==> config.mk <==
export PLATFORM = ihp-sg13g2
export DESIGN_NAME = neuron_layer_scheduler
export DESIGN_NICKNAME = d
export VERILOG_FILES = /design/src/rtl/nn_pkg.sv /design/src/rtl/neuron_layer_scheduler.sv
export SDC_FILE = /design/constraint.sdc
export NUM_CORES = 1
export LEC_CHECK = 0
export BUFFER_PORTS_ARGS = -buffer_cell sg13g2_buf_2
export CAP_MARGIN = 0
export CORE_MARGIN = 24
export CORE_UTILIZATION = 40
export CTS_CLUSTER_DIAMETER = 100
export DETAILED_ROUTE_END_ITERATION = 7
export GPL_TIMING_DRIVEN = 0
export MAX_ROUTING_LAYER = Metal4
export PLACE_DENSITY = 0.86
export SKIP_LAST_GASP = 1
export SYNTH_ARGS = -nofsm -noshare
export SYNTH_HDL_FRONTEND = slang
export SYNTH_SLANG_ARGS = --single-unit
==> constraint.sdc <==
create_clock -name clk -period 0.89 [get_ports clk]
set_clock_uncertainty 0.05 [all_clocks]
set_input_delay 0.0445 -clock clk [delete_from_list [all_inputs] [get_ports clk]]
set_output_delay 0.0445 -clock clk [all_outputs]
set_load 0.02 [all_outputs]
==> src/rtl/nn_pkg.sv <==
// ---------------------------------------------------------------------------
// nn_pkg
// Shared types and width helpers for the neuron layer blocks.
//   sched_state_t : scheduler FSM states
//   act_w / wgt_w : packed widths of one activation / one weight element
// ---------------------------------------------------------------------------
package nn_pkg;

   typedef enum logic [2:0] {
      IDLE    = 3'd0,
      FETCH   = 3'd1,
      COMPUTE = 3'd2,
      CAPTURE = 3'd3,
      EMIT    = 3'd4
   } sched_state_t;

   // Default fixed-point formats (activation Q12.20, weight Q6.10)
   localparam int QM_DEF = 12;
   localparam int QN_DEF = 20;
   localparam int WM_DEF = 6;
   localparam int WN_DEF = 10;
   localparam int ACT_W  = QM_DEF + QN_DEF;
   localparam int WGT_W  = WM_DEF + WN_DEF;

   function automatic int act_w(input int qm, input int qn);
      return qm + qn;
   endfunction

   function automatic int wgt_w(input int wm, input int wn);
      return wm + wn;
   endfunction

endpackage

==> src/rtl/neuron_layer_scheduler.sv <==
// ---------------------------------------------------------------------------
// neuron_layer_scheduler
// Time-multiplexes one external N-input neuron datapath across the M neurons
// of a layer. One input vector is latched, then for each neuron the weights
// and bias are read from a synchronous memory, presented to the datapath for
// one cycle, and the registered datapath result is streamed out.
//
// Ports
//   clk, rst_n    clock, asynchronous active-low reset
//   clr           synchronous abort back to IDLE
//   in_valid/in_ready/in_vec        input vector handshake (accepted in IDLE)
//   mem_en/mem_addr/mem_w/mem_b     weight memory, read data 1 cycle later
//   dp_in/dp_weights/dp_bias/dp_out external datapath connection
//   out_valid/out_ready/out_data/out_idx/out_last  result stream
//
// Per neuron: FETCH -> COMPUTE -> CAPTURE -> EMIT, 4 cycles with out_ready
// high. Results are passed through bit-exact; no arithmetic happens here.
// ---------------------------------------------------------------------------
module neuron_layer_scheduler
   import nn_pkg::*;
#(
   parameter int N  = 2,
   parameter int M  = 4,
   parameter int QM = 12,
   parameter int QN = 20,
   parameter int WM = 6,
   parameter int WN = 10
) (
   input  logic                          clk,
   input  logic                          rst_n,
   input  logic                          clr,
   input  logic                          in_valid,
   output logic                          in_ready,
   input  logic [N*act_w(QM,QN)-1:0]     in_vec,
   output logic                          mem_en,
   output logic [((M>1)?$clog2(M):1)-1:0] mem_addr,
   input  logic [N*wgt_w(WM,WN)-1:0]     mem_w,
   input  logic [act_w(QM,QN)-1:0]       mem_b,
   output logic [N*act_w(QM,QN)-1:0]     dp_in,
   output logic [N*wgt_w(WM,WN)-1:0]     dp_weights,
   output logic [act_w(QM,QN)-1:0]       dp_bias,
   input  logic [act_w(QM,QN)-1:0]       dp_out,
   output logic                          out_valid,
   input  logic                          out_ready,
   output logic [act_w(QM,QN)-1:0]       out_data,
   output logic [((M>1)?$clog2(M):1)-1:0] out_idx,
   output logic                          out_last
);

   localparam int AW  = (M > 1) ? $clog2(M) : 1;
   localparam int AWD = act_w(QM, QN);
   localparam int WWD = wgt_w(WM, WN);
   localparam logic [AW-1:0] LAST_IDX = AW'(M - 1);

   sched_state_t         state_reg, state_next;
   logic [AW-1:0]        idx_reg, idx_next;
   logic [N*AWD-1:0]     in_reg, in_next;
   logic [AWD-1:0]       out_data_reg, out_data_next;
   logic [AW-1:0]        out_idx_reg, out_idx_next;
   logic                 out_last_reg, out_last_next;
   logic                 in_ready_reg, in_ready_next;
   logic                 mem_en_reg, mem_en_next;
   logic                 out_valid_reg, out_valid_next;

   always_comb begin
      state_next    = state_reg;
      idx_next      = idx_reg;
      in_next       = in_reg;
      out_data_next = out_data_reg;
      out_idx_next  = out_idx_reg;
      out_last_next = out_last_reg;

      unique case (state_reg)
         IDLE: begin
            // in_ready is high exactly in IDLE, so in_valid alone is the handshake
            if (in_valid) begin
               in_next    = in_vec;
               idx_next   = '0;
               state_next = FETCH;
            end
         end
         FETCH: begin
            state_next = COMPUTE;
         end
         COMPUTE: begin
            state_next = CAPTURE;
         end
         CAPTURE: begin
            out_data_next = dp_out;
            out_idx_next  = idx_reg;
            out_last_next = (idx_reg == LAST_IDX);
            state_next    = EMIT;
         end
         EMIT: begin
            if (out_ready) begin
               if (idx_reg == LAST_IDX) begin
                  state_next = IDLE;
               end else begin
                  idx_next   = idx_reg + AW'(1);
                  state_next = FETCH;
               end
            end
         end
         default: begin
            state_next = IDLE;
         end
      endcase

      // Abort wins over everything, including a same-cycle EMIT handshake
      if (clr) begin
         state_next    = IDLE;
         idx_next      = '0;
         out_last_next = 1'b0;
      end

      // Handshake strobes are registered: they decode the next state
      in_ready_next  = (state_next == IDLE);
      mem_en_next    = (state_next == FETCH);
      out_valid_next = (state_next == EMIT);
   end

   always_ff @(posedge clk or negedge rst_n) begin
      if (!rst_n) begin
         state_reg     <= IDLE;
         idx_reg       <= '0;
         in_reg        <= '0;
         out_data_reg  <= '0;
         out_idx_reg   <= '0;
         out_last_reg  <= 1'b0;
         in_ready_reg  <= 1'b1;
         mem_en_reg    <= 1'b0;
         out_valid_reg <= 1'b0;
      end else begin
         state_reg     <= state_next;
         idx_reg       <= idx_next;
         in_reg        <= in_next;
         out_data_reg  <= out_data_next;
         out_idx_reg   <= out_idx_next;
         out_last_reg  <= out_last_next;
         in_ready_reg  <= in_ready_next;
         mem_en_reg    <= mem_en_next;
         out_valid_reg <= out_valid_next;
      end
   end

   assign in_ready   = in_ready_reg;
   assign mem_en     = mem_en_reg;
   assign mem_addr   = idx_reg;
   assign dp_in      = in_reg;
   // Memory read data is only meaningful in the cycle after FETCH
   assign dp_weights = (state_reg == COMPUTE) ? mem_w : {(N*WWD){1'b0}};
   assign dp_bias    = (state_reg == COMPUTE) ? mem_b : {AWD{1'b0}};
   assign out_valid  = out_valid_reg;
   assign out_data   = out_data_reg;
   assign out_idx    = out_idx_reg;
   assign out_last   = out_last_reg;

endmodule
# [Yosys cells after proc, flatten, opt, wreduce, memory -nomap -nowiden]
# Cells that the tools add are included.
[word_totals] in_bits=165 output_inout_bits=168 elab_cells=40 regBits=107
[op_classes] reduce_logical=6 n_mux=14 n_addsub=1 eq_ne=10
[op_table] cell="$mux 32" count=2
[op_table] cell="$pmux 3 s5" count=1
[op_table] cell="$mux 3" count=3
[op_table] cell="$ne 3x3->1 const B" count=3
[op_table] cell="$mux 2" count=4
[op_table] cell="$eq 3x1->1 const B" count=2
[op_table] cell="$eq 3x2->1 const B" count=2
[op_table] cell="$eq 3x3->1 const B" count=2
[op_table] cell="$logic_not 3->1" count=2
[op_table] cell="$pmux 2 s2" count=1
[op_table] cell="$reduce_and 4->1" count=1
[op_table] cell="$mux 1" count=3
[op_table] cell="$reduce_bool 3->1" count=1
[op_table] cell="$add 2x1->2 const B" count=1
[op_table] cell="$eq 2x2->1 const B" count=1
[op_table] cell="$reduce_and 2->1" count=1
[op_table] cell="$reduce_bool 2->1" count=1

# [Longest topological paths before layout]
# Gate-level depths: netlist (run 1).
[depth] ltp_word=6 depth_mapped=6 mapped_depth_nobuf=3

# [Worst setup path before layout (run 1)]
# OpenSTA, ideal clock, no wires.
[synth_timing] path_type="register to register" from="reg out_valid (netlist name)" to="reg out_data_reg[14] (netlist: out_data[14])" stages_incl_launch_ff=5 arrival_time_ns=0.772 path_slack_ns=-0.055 path_buffers=2 synth_period_minus_slack_ns=0.945 setup_time_ns=0.122 t_required_ns=0.718 cell_sequence="dfrbpq_1 nand3b_1 buf_4 buf_4 mux2_1"
[synth_lines] item="to (signal assigned)" line="neuron_layer_scheduler.sv:137" rtl="out_data_reg <= out_data_next;"
[synth_lines] item="to (decl)" line="neuron_layer_scheduler.sv:58" rtl="logic [AWD-1:0] out_data_reg, out_data_next;"

==> insert_results.sql, run 1 <==
INSERT INTO impl_metrics (metric_group, metric, value, unit) VALUES
('placement', 'place.gp.congestion', '0.814', ''),
('synth', 'synth_nets', '490', ''),
('clock_network', 'cts_max_path_buffers', '2', ''),
('min_path', 'hold_path.class', 'primary input to async pin', ''),
('power', 'share_clk_of_total_power', '20.5', '%'),
('synth', 'yosys_warnings', '1', ''),
('sta', 'post-route-period-util', '161', '%'),
('route', 'wl_metal2', '19.2', 'mm'),
('synth', 'ys_dominant_reg_cell', 'sg13g2_dfrbpq_1', ''),
('global_routing', 'groute.usage.overall', '16.4', '%'),
('status', 'failed_checks', 'fanout limit, setup timing', ''),
('sta', 'number_of_max_fanout_violations_in_the_final_report', '1', ''),
('power', 'p_sw_share', '26.0', '%'),
('route', 'drt_pre_antenna_iters', '5', ''),
('synth', 'ys_ff_latch', '106', ''),
('finish', 'largest_register_ffs', '64', ''),
('route', 'routed_via_density', '5.91', ''),
('global_routing', 'grt_first_pass_wirelength', '46.6', 'mm'),
('job', 'cap_violations', '0', ''),
('global_routing', 'grt_max_degree', '17', ''),
('route', 'route.antenna.remaining_nets', '0', ''),
('power', 'total_leakage_power', '515', 'nW'),
('synth', 'synthMostInstantiatedCell', 'sg13g2_dfrbpq_1', ''),
('sta', 'grt_setup_unrepaired', 'yes', ''),
('synth', 'synthCells', '325', ''),
('power', 'worst_vdd_rail_ir_drop', '17100', 'uV'),
('die', 'die_area', '37300', 'sq um'),
('clock_network', 'clk_transition_reported_paths', '30', 'ps'),
('route', 'wire_per_inst', '44.4', 'um'),
('synth', 'synth.top_cells.by_count', '106 x sg13g2_dfrbpq_1, 97 x sg13g2_mux2_1, 65 x sg13g2_and2_1', ''),
('critical_path', 'crit_path_end_kind', 'output pin', ''),
('clock_network', 'worst_skew_pair.late_latency', '290', 'ps'),
('synth', 'yosys.area.top_type', 'sg13g2_dfrbpq_1', ''),
('die', 'io_pins', '333', ''),
('route', 'via_count', '5021', ''),
('sta', 'final_hold_viol_count', '0', ''),
('route', 'metal3_wirelength', '15.8', 'mm'),
('synth', 'synth_largest_type_area_fraction', '61.6', '%'),
('synth', 'synth_cell_types', '28', ''),
('synth', 'compound_cell_area_share_of_the_yosys_netlist', '1.48', '%'),
('power', 'power_report.internal_total', '0.0154', 'W'),
('global_routing', 'grt_overflow', '0', ''),
('finish', 'antennaDiodeCount', '0', ''),
('clock_network', 'cts.root.buffer_cell', 'sg13g2_buf_8', ''),
('finish', 'layout-drive-gt1-share', '51.4', '%'),
('synth', 'post_synthesis_area_per_instance', '25.9', 'sq um'),
('route', 'initialDrtViolationCount', '429', ''),
('sta', 'final_critical_path_setup_slack', '-545', 'ps'),
('finish', 'final_nets', '1001', ''),
('synth', 'area_contributors_post_synth', 'sg13g2_dfrbpq_1 62%, sg13g2_mux2_1 21%, sg13g2_and2_1 7.0%, sg13g2_buf_16 3.2%, sg13g2_buf_8 2.2%', ''),
('critical_path', 'timing.critical_path.fanout_max', '8', ''),
('status', 'status', 'complete, but fails checks', ''),
('route', 'wl', '37.7', 'mm'),
('critical_path', 'cp.required', '800', 'ps'),
('sta', 'max_slew_margin', '89.4', '%'),
('power', 'power_density', '1300', 'nW/um^2'),
('sta', 'maxClockFrequency', '697', 'MHz'),
('die', 'core_area', '20300', 'sq um'),
('die', 'die_height', '193', 'um'),
('die', 'num_tap_cells', '0', ''),
('placement', 'portbufs', '331', ''),
('sta', 'timing.final.crit_period', '1440', 'ps'),
('sta', 'finalMaxSlewViolations', '0', ''),
('power', 'power.share.sequential', '45.5', '%'),
('die', 'rows', '37', ''),
('finish', 'area_delta_synth_final', '89.7', '%'),
('sta', 'setup_viol', '171', ''),
('die', 'dieWidth', '193', 'um'),
('critical_path', 'timing.critical_path.from_type', 'register', ''),
('critical_path', 'critical_path_arrival', '1340', 'ps'),
('clock_network', 'cts_buffers', '17', '');
per-stage QoR:
| stage | area (sq um) | hold slack [ps] | total power [W] | instances | setup WS [ps] |
|---|---|---|---|---|---|
| detailed placement | 11700 | 139 | 0.0148 | 690 | -775 |
| global route | 16000 | 50.7 | 0.0214 | 849 | -579 |
| CTS | 15200 | 45.7 | 0.0198 | 837 | -457 |
| finish | 16000 | 45.5 | 0.0208 | 849 | -545 |
| global placement | 11500 | 187 | 0.0145 | 656 | -686 |
| floorplan | 8450 | 91.5 | 0.0122 | 325 | 3.24 |
path summary, 6_finish.rpt:
check                            from          end  slack [ps]  cells past startpoint
min reg2reg                out_idx[1]   out_idx[1]         260                      2
max reg2reg                 out_valid    dp_in[20]        -380                     10
max                         out_valid   dp_bias[9]        -550                      8
max in group asynchronous       rst_n     dp_in[7]         100                      5
min in group clk             in_valid  mem_addr[1]         190                      5
min                             rst_n  out_data[3]          50                      2
critical path, cell delays in order (launching register included):
cell and delay (ps):
sg13g2_dfrbpq_2 200, sg13g2_buf_8 80, sg13g2_nor2b_2 80, sg13g2_and2_2 180, sg13g2_buf_8 110, sg13g2_buf_16 70, sg13g2_buf_16 70, sg13g2_and2_1 120
sg13g2_buf_2 130
power groups by stage:
stage                     logic [W]  clock network [W]  registers [W]
after floorplan             0.00202                  0         0.0102
after global placement      0.00521                  0        0.00932
after detailed placement    0.00542                  0        0.00935
after CTS                   0.00623            0.00427        0.00934
after global routing        0.00735            0.00448        0.00956
final                       0.00707            0.00425        0.00944
timing repair:
action | 4_1_cts | 5_1_grt
hold buffers | 99 | 0
resized for setup | 100 | 87
setup buffers | 25 | 9
setup endpoints to repair | 164 | 178
pin swaps | 44 | 33
endpoints found under the hold margin | 103 | 0
placed cells by master (no fill, tap or decap), types with 2 or more instances in the layout:
master,count
sg13g2_and2_2,31
sg13g2_nor2b_2,2
sg13g2_buf_16,36
sg13g2_a21oi_1,2
sg13g2_mux2_1,97
sg13g2_inv_1,11
sg13g2_nand4_1,3
sg13g2_a221oi_1,2
sg13g2_buf_2,278
sg13g2_dfrbpq_1,103
sg13g2_buf_8,79
sg13g2_o21ai_1,3
sg13g2_buf_1,45
sg13g2_nand2_1,3
sg13g2_dfrbpq_2,3
sg13g2_dlygate4sd3_1,99
sg13g2_buf_4,2
sg13g2_and2_1,34
sg13g2_a21oi_2,3
sg13g2_nor2_1,2
per-layer routing:
| layer | GRT usage, % | vias to the layer above | part of all wire [%] |
|---|---|---|---|
| Metal1 | - | 2240 | - |
| Metal3 | 17.4 | 285 | 42 |
| Metal2 | 30.0 | 2496 | 51 |
| Metal5 | - | - | 0 |
| Metal4 | 1.44 | 0 | 7.0 |
cell families after synthesis:
logic type / count (synthesis)
AND/OR/NAND/NOR: 83
flip-flops: 106
AO/OA/AOI/OAI: 12
multiplexers: 97
XOR/XNOR: 1
buffers and inverters: 26
cell type report:
type / count / area, sq um
Multi-Input combinational cell: 193 / 2740
Timing Repair Buffer: 494 / 6550
Buffer: 19 / 626
Sequential cell: 106 / 5200
Inverter: 5 / 27.2
Fill cell: 596 / 4280
Clock inverter: 6 / 32.7
Clock buffer: 26 / 815
Note: power is estimated with default switching activity, not from simulation.
==> inputs of run 2 (changes only) <==
- TNS_END_PERCENT: not set -> 30
==> run 2 against run 1 <==
Worst setup slack got worse by 27 ps. Non-clock buffer count decreased by 7. Utilization decreased by 1.3 points. Global-route usage decreased by 0.51 points. Clock-buffer cell count unchanged. The flow still finishes with violations (fanout limit, setup timing). Design area decreased by 1.7%. Register-to-register slack got worse by 90 ps. Highest routed layer unchanged. Via count decreased by 1.6%. Sequential power about the same. Clock power increased by 0.9%. Flip-flop and latch count unchanged. Critical path type unchanged. Combinational power decreased by 3.3%.
==> insert_results.sql, run 2 (synthesis results as in run 1) <==
INSERT INTO impl_metrics (metric_group, metric, value, unit) VALUES
('clock_network', 'cts_max_path_buffers', '2', ''),
('clock_network', 'cts.root.buffer_cell', 'sg13g2_buf_8', ''),
('route', 'route.antenna.remaining_nets', '0', ''),
('status', 'status', 'complete, but fails checks', ''),
('sta', 'max_slew_margin', '90.0', '%'),
('critical_path', 'worst-setup-path-type', 'register to output pin', ''),
('sta', 'timing.final.crit_period', '1460', 'ps'),
('die', 'num_tap_cells', '0', ''),
('sta', 'final_critical_path_setup_slack', '-573', 'ps'),
('finish', 'largest_register_ffs', '64', ''),
('job', 'cap_violations', '0', ''),
('finish', 'layout-drive-gt1-share', '49.9', '%'),
('route', 'routed_via_density', '5.87', ''),
('critical_path', 'timing.critical_path.fanout_max', '5', ''),
('route', 'drcViolationCount', '0', ''),
('die', 'dieWidth', '193', 'um'),
('critical_path', 'critical_path_arrival', '1370', 'ps'),
('placement', 'place.gp.congestion', '0.814', ''),
('finish', 'area_delta_synth_final', '86.5', '%'),
('finish', 'layout.cells.most_common_list', '283 x sg13g2_buf_2, 103 x sg13g2_dfrbpq_1, 99 x sg13g2_dlygate4sd3_1', ''),
('global_routing', 'grt_max_degree', '17', ''),
('critical_path', 'cp.required', '800', 'ps'),
('power', 'total_leakage_power', '523', 'nW'),
('critical_path', 'timing.critical_path.from_type', 'register', ''),
('sta', 'grt_setup_unrepaired', 'yes', ''),
('sta', 'final_hold_viol_count', '0', ''),
('finish', 'final_nets', '994', ''),
('min_path', 'hold_path.class', 'primary input to async pin', ''),
('critical_path', 'crit_path_end_kind', 'output pin', ''),
('die', 'core_area', '20300', 'sq um'),
('clock_network', 'clk_transition_reported_paths', '30', 'ps'),
('finish', 'final_core_utilization', '77.5', '%'),
('die', 'io_pins', '333', ''),
('finish', 'area_occupied_by_multi_input_gates', '2720', 'sq um'),
('clock_network', 'cts_tree', 'done', ''),
('global_routing', 'number_of_antenna_violations_at_the_first_check_in_global_routing', '0', ''),
('die', 'die_height', '193', 'um'),
('finish', 'layout.cells.non_filler', '842', ''),
('route', 'initialDrtViolationCount', '466', ''),
('power', 'power_density', '1310', 'nW/um^2'),
('sta', 'finalMaxSlewViolations', '0', ''),
('route', 'drt_pre_antenna_iters', '4', ''),
('sta', 'hold-worst-slack', '43.8', 'ps'),
('finish', 'antennaDiodeCount', '0', ''),
('sta', 'post-route-period-util', '164', '%'),
('finish', 'layout_commonest_cell', 'sg13g2_buf_2', ''),
('clock_network', 'worst_skew_pair.late_latency', '290', 'ps'),
('die', 'initial_core_util', '41.6', '%'),
('sta', 'timing_worst_slew_pin_value', '251', 'ps'),
('clock_network', 'cts_buffers', '17', ''),
('power', 'worst_vdd_rail_ir_drop', '17800', 'uV'),
('finish', 'n_fill_cell', '614', ''),
('placement', 'dpl-instance-area', '11700', 'sq um'),
('clock_network', 'clkSinkCount', '106', ''),
('sta', 'maxClockFrequency', '684', 'MHz'),
('route', 'via_count', '4941', ''),
('finish', 'sequential_cell_area', '5200', 'sq um'),
('global_routing', 'vias_in_the_first_global_route', '4897', ''),
('global_routing', 'groute.usage.overall', '15.9', '%'),
('status', 'failed_checks', 'fanout limit, setup timing', ''),
('placement', 'portbufs', '331', ''),
('placement', 'numPlacedInstances', '690', ''),
('route', 'wl', '36.6', 'mm'),
('placement', 'dp_hpwl', '22.6', 'mm'),
('clock_network', 'cts.htree.levels', '4', ''),
('die', 'rows', '37', ''),
('finish', 'finish.instance_area', '15700', 'sq um'),
('route', 'wire_per_inst', '43.5', 'um'),
('global_routing', 'grt_first_pass_wirelength', '45.4', 'mm'),
('global_routing', 'grt_overflow', '0', ''),
('die', 'die_area', '37300', 'sq um'),
('sta', 'setup_viol', '170', ''),
('sta', 'number_of_max_fanout_violations_in_the_final_report', '1', ''),
('sta', 'finalSetupTns', '-61320', 'ps');
## run 2: cell count changes in the layout (fill, tap and decap cells not counted)
cell / delta
sg13g2_and2_1: +8
sg13g2_and2_2: -8
sg13g2_buf_16: -1
sg13g2_buf_2: +5
sg13g2_buf_8: -10
sg13g2_a21oi_1: +2
sg13g2_buf_1: -1
sg13g2_a21oi_2: -2
## run 2: worst max-delay path, cell delays in order (launching register included)
cell	delay [ps]
sg13g2_dfrbpq_2	200
sg13g2_buf_8	90
sg13g2_buf_16	70
sg13g2_nor2b_2	60
sg13g2_and2_2	150
sg13g2_buf_16	100
sg13g2_buf_8	70
sg13g2_buf_16	70
sg13g2_and2_1	120
sg13g2_buf_2	130
## run 2: layout make-up
class                   count  share of cell area, %
repair buffers            487                   40.3
plain buffers              19                   3.75
clock inverters             6                  0.208
multi-input cells         193                   17.3
flip-flops and latches    106                   33.1
inverters                   5                  0.173
clock buffers              26                   5.18
## run 2: metal layers
layer   wire [um]  share of wire, %  vias to the layer above  global-route usage, %
Metal1          -                 -                     2221                      -
Metal2      19200                52                     2490                   29.4
Metal3      15400                42                      230                   17.0
Metal4       2030               5.5                        0                  0.722
Metal5          0                 0                        -                      -
## run 2: power breakdown
| part | internal [W] | total, W | switching (W) |
|---|---|---|---|
| clock network | 0.00283 | 0.00429 | 0.00147 |
| registers | 0.00873 | 0.00945 | 0.000714 |
| logic | 0.00366 | 0.00684 | 0.00319 |
## run 2: worst paths after layout
kind | depth (start not counted) | to | slack (ps) | start
max | 9 | dp_weights[0] | -570 | out_valid
min | 2 | out_data[3] | 40 | rst_n
max reg2reg | 8 | out_data[14] | -470 | out_valid
min reg2reg | 1 | dp_in[54] | 260 | dp_in[54]
max in group asynchronous | 5 | dp_in[10] | 20 | rst_n
min in group clk | 4 | mem_addr[1] | 120 | in_valid
## run 2: timing repair
| item | in CTS | in global routing |
|---|---|---|
| pin swaps | 36 | 27 |
| gates resized for setup | 72 | 74 |
| setup buffers | 18 | 8 |
| setup endpoints to repair | 164 | 177 |
| hold buffers | 99 | 0 |
| endpoints found under the hold margin | 103 | 0 |
## run 2: through the flow
stage               power [W]  worst slack, ps
global placement       0.0145             -686
CTS                    0.0197             -462
finish                 0.0206             -573
global route           0.0212             -619
detailed placement     0.0148             -775
floorplan              0.0122             3.24
==> inputs of run 3 (changes only) <==
- CORE_UTILIZATION: 40 -> 30
- PLACE_DENSITY: 0.86 -> 0.69
==> run 3 against run 2 <==
Maximum frequency grew 7.7%. Largest cell class unchanged. Die area grew 25%. Clock power shrank 4.9%. Combinational power shrank 6.3%. The flow still finishes with violations (fanout limit, setup timing). Routed wire length shrank 17%. Largest power group unchanged. Design area shrank 2.6%. Power shrank 3.9%. Critical path type is now register to register. Global-route usage shrank 4.5 points.
==> insert_results.sql, run 3 (synthesis results as in run 1) <==
INSERT INTO impl_metrics (metric_group, metric, value, unit) VALUES
('route', 'initialDrtViolationCount', '229', ''),
('power', 'total_leakage_power', '955', 'nW'),
('global_routing', 'groute.usage.overall', '11.3', '%'),
('sta', 'timing.final.crit_period', '1360', 'ps'),
('clock_network', 'cts_tree', 'done', ''),
('sta', 'final_critical_path_setup_slack', '-468', 'ps'),
('finish', 'layout-drive-gt1-share', '48.7', '%'),
('critical_path', 'cp.required', '1020', 'ps'),
('die', 'rows', '43', ''),
('global_routing', 'vias_in_the_first_global_route', '4799', ''),
('clock_network', 'cts.root.buffer_cell', 'sg13g2_buf_8', ''),
('critical_path', 'critical_path_arrival', '1490', 'ps'),
('route', 'routed_via_density', '5.40', ''),
('clock_network', 'clkSinkCount', '106', ''),
('placement', 'placement.setup.worst_slack', '-817', 'ps'),
('route', 'drcViolationCount', '0', ''),
('job', 'cap_violations', '0', ''),
('die', 'dieWidth', '216', 'um'),
('placement', 'place.gp.congestion', '0.790', ''),
('die', 'die_height', '216', 'um'),
('global_routing', 'number_of_antenna_violations_at_the_first_check_in_global_routing', '0', ''),
('placement', 'dp_hpwl', '22.2', 'mm'),
('critical_path', 'rrSetupSlack', '-470', 'ps'),
('finish', 'layout.cells.most_common_list', '291 x sg13g2_buf_2, 103 x sg13g2_dfrbpq_1, 99 x sg13g2_dlygate4sd3_1', ''),
('critical_path', 'critical_path.reg2reg.startpoint', 'out_valid', ''),
('sta', 'finalSetupTns', '-48570', 'ps'),
('critical_path', 'path_cells', 'buf_1 -> nand3b_1 -> buf_4 -> buf_2 -> buf_8 -> buf_1 -> mux2_1', ''),
('placement', 'numPlacedInstances', '696', ''),
('critical_path', 'timing.critical_path.from_type', 'register', ''),
('sta', 'final_hold_viol_count', '0', ''),
('route', 'via_count', '4468', ''),
('placement', 'portbufs', '331', ''),
('clock_network', 'cts_buffers', '17', ''),
('die', 'num_tap_cells', '0', ''),
('min_path', 'hold_path.class', 'primary input to async pin', ''),
('route', 'wire_per_inst', '36.6', 'um'),
('critical_path', 'worst-setup-path-type', 'register to register', ''),
('die', 'initial_core_util', '31.0', '%'),
('die', 'io_pins', '333', ''),
('critical_path', 'critical_path.max_stage_delay', '220', 'ps'),
('clock_network', 'cts_max_path_buffers', '2', ''),
('critical_path', 'reg2regPathDepth', '7', ''),
('status', 'failed_checks', 'fanout limit, setup timing', ''),
('global_routing', 'grt_overflow', '0', ''),
('route', 'wl', '30.3', 'mm'),
('critical_path', 'slowest_stage', 'sg13g2_mux2_1', ''),
('status', 'status', 'complete, but fails checks', ''),
('critical_path', 'worst_path_most_repeated_cell', 'sg13g2_buf_1', ''),
('sta', 'maxClockFrequency', '736', 'MHz'),
('finish', 'layout_commonest_cell', 'sg13g2_buf_2', ''),
('power', 'power_density', '1290', 'nW/um^2'),
('route', 'route.antenna.remaining_nets', '0', ''),
('finish', 'final_nets', '988', ''),
('sta', 'number_of_max_fanout_violations_in_the_final_report', '1', ''),
('finish', 'area_delta_synth_final', '81.6', '%'),
('sta', 'max_slew_margin', '90.0', '%'),
('sta', 'grt_setup_unrepaired', 'yes', ''),
('finish', 'antennaDiodeCount', '0', ''),
('sta', 'timing_worst_slew_pin_value', '252', 'ps'),
('finish', 'largest_register_ffs', '64', ''),
('sta', 'post-route-period-util', '153', '%'),
('global_routing', 'grt_first_pass_wirelength', '40.8', 'mm'),
('die', 'core_area', '27200', 'sq um'),
('power', 'worst_vdd_rail_ir_drop', '10200', 'uV'),
('sta', 'finalMaxSlewViolations', '0', ''),
('critical_path', 'critical_path.reg2reg.endpoint', 'out_data[30]', ''),
('global_routing', 'grt_max_degree', '17', ''),
('clock_network', 'clk_transition_reported_paths', '30', 'ps'),
('finish', 'final_core_utilization', '56.2', '%'),
('clock_network', 'worst_skew_pair.late_latency', '300', 'ps'),
('finish', 'layout.cells.non_filler', '827', ''),
('route', 'drt_pre_antenna_iters', '5', ''),
('critical_path', 'timing.critical_path.fanout_max', '8', ''),
('clock_network', 'cts.htree.levels', '4', ''),
('critical_path', 'crit_path_end_kind', 'register', ''),
('sta', 'setup_viol', '160', ''),
('die', 'die_area', '46500', 'sq um');
==> run 3: cell count changes in the layout (fill, tap and decap cells not counted) <==
cell            delta
sg13g2_buf_16      -3
sg13g2_and2_1     +10
sg13g2_a21oi_1     +1
sg13g2_buf_1       -9
sg13g2_buf_8      -11
sg13g2_and2_2     -10
sg13g2_a21oi_2     -1
sg13g2_buf_2       +8
==> run 3: cell type report <==
class                           count  area (sq um)
Inverter                            5          27.2
Multi-Input combinational cell    193          2690
Fill cell                        1276         11900
Clock buffer                       17           749
Timing Repair Buffer              479          5970
Buffer                             21           637
Clock inverter                      6          32.7
Sequential cell                   106          5200
==> run 3: worst max-delay path by stage <==
| stage | end | depth (start not counted) | start | slack (ps) |
|---|---|---|---|---|
| finish | out_data[30] | 7 | out_valid | -470 |
| global route | dp_bias[17] | 9 | out_valid | -580 |
| CTS | dp_bias[11] | 10 | out_valid | -500 |
| detailed placement | dp_in[44] | 7 | state_reg[0] | -820 |
| global placement | out_data[9] | 1 | rst_n | -790 |
| floorplan | dp_bias[0] | 6 | out_valid | 3 |
==> run 3: critical path: cells and delay by family (launching register included) <==
family / cells / cell delay (ps)
buffers and inverters: 5 / 670
multiplexers: 1 / 220
flip-flops: 1 / 200
AND/OR/NAND/NOR: 1 / 100
==> run 3: what timing repair did <==
item	in CTS	in global routing
resized for setup	75	39
pin swaps	30	19
hold buffers	99	0
setup endpoints to repair	164	168
endpoints found under the hold margin	104	0
setup buffers	18	2
==> run 3: report_power, final <==
group | internal, W | switching [W]
clock | 0.00271 | 0.00137
sequential | 0.00873 | 0.000558
combinational | 0.00353 | 0.00288
==> run 3: metal layers <==
| layer | routed length, um | vias to the layer above | track usage (%) |
|---|---|---|---|
| Metal1 | - | 2196 | - |
| Metal2 | 14600 | 2143 | 19.1 |
| Metal3 | 14700 | 129 | 14.0 |
| Metal4 | 932 | 0 | 0.0288 |
| Metal5 | 0 | - | - |
==> run 3: metrics by stage <==
step / instance area, sq um / hold WS (ps) / power, W
after floorplan: 8450 / 91.5 / 0.0122
after global placement: 11500 / 186 / 0.0146
after detailed placement: 11700 / 140 / 0.0147
after CTS: 15100 / 66.1 / 0.0197
after global routing: 15300 / 77.4 / 0.0205
final: 15300 / 50.7 / 0.0198
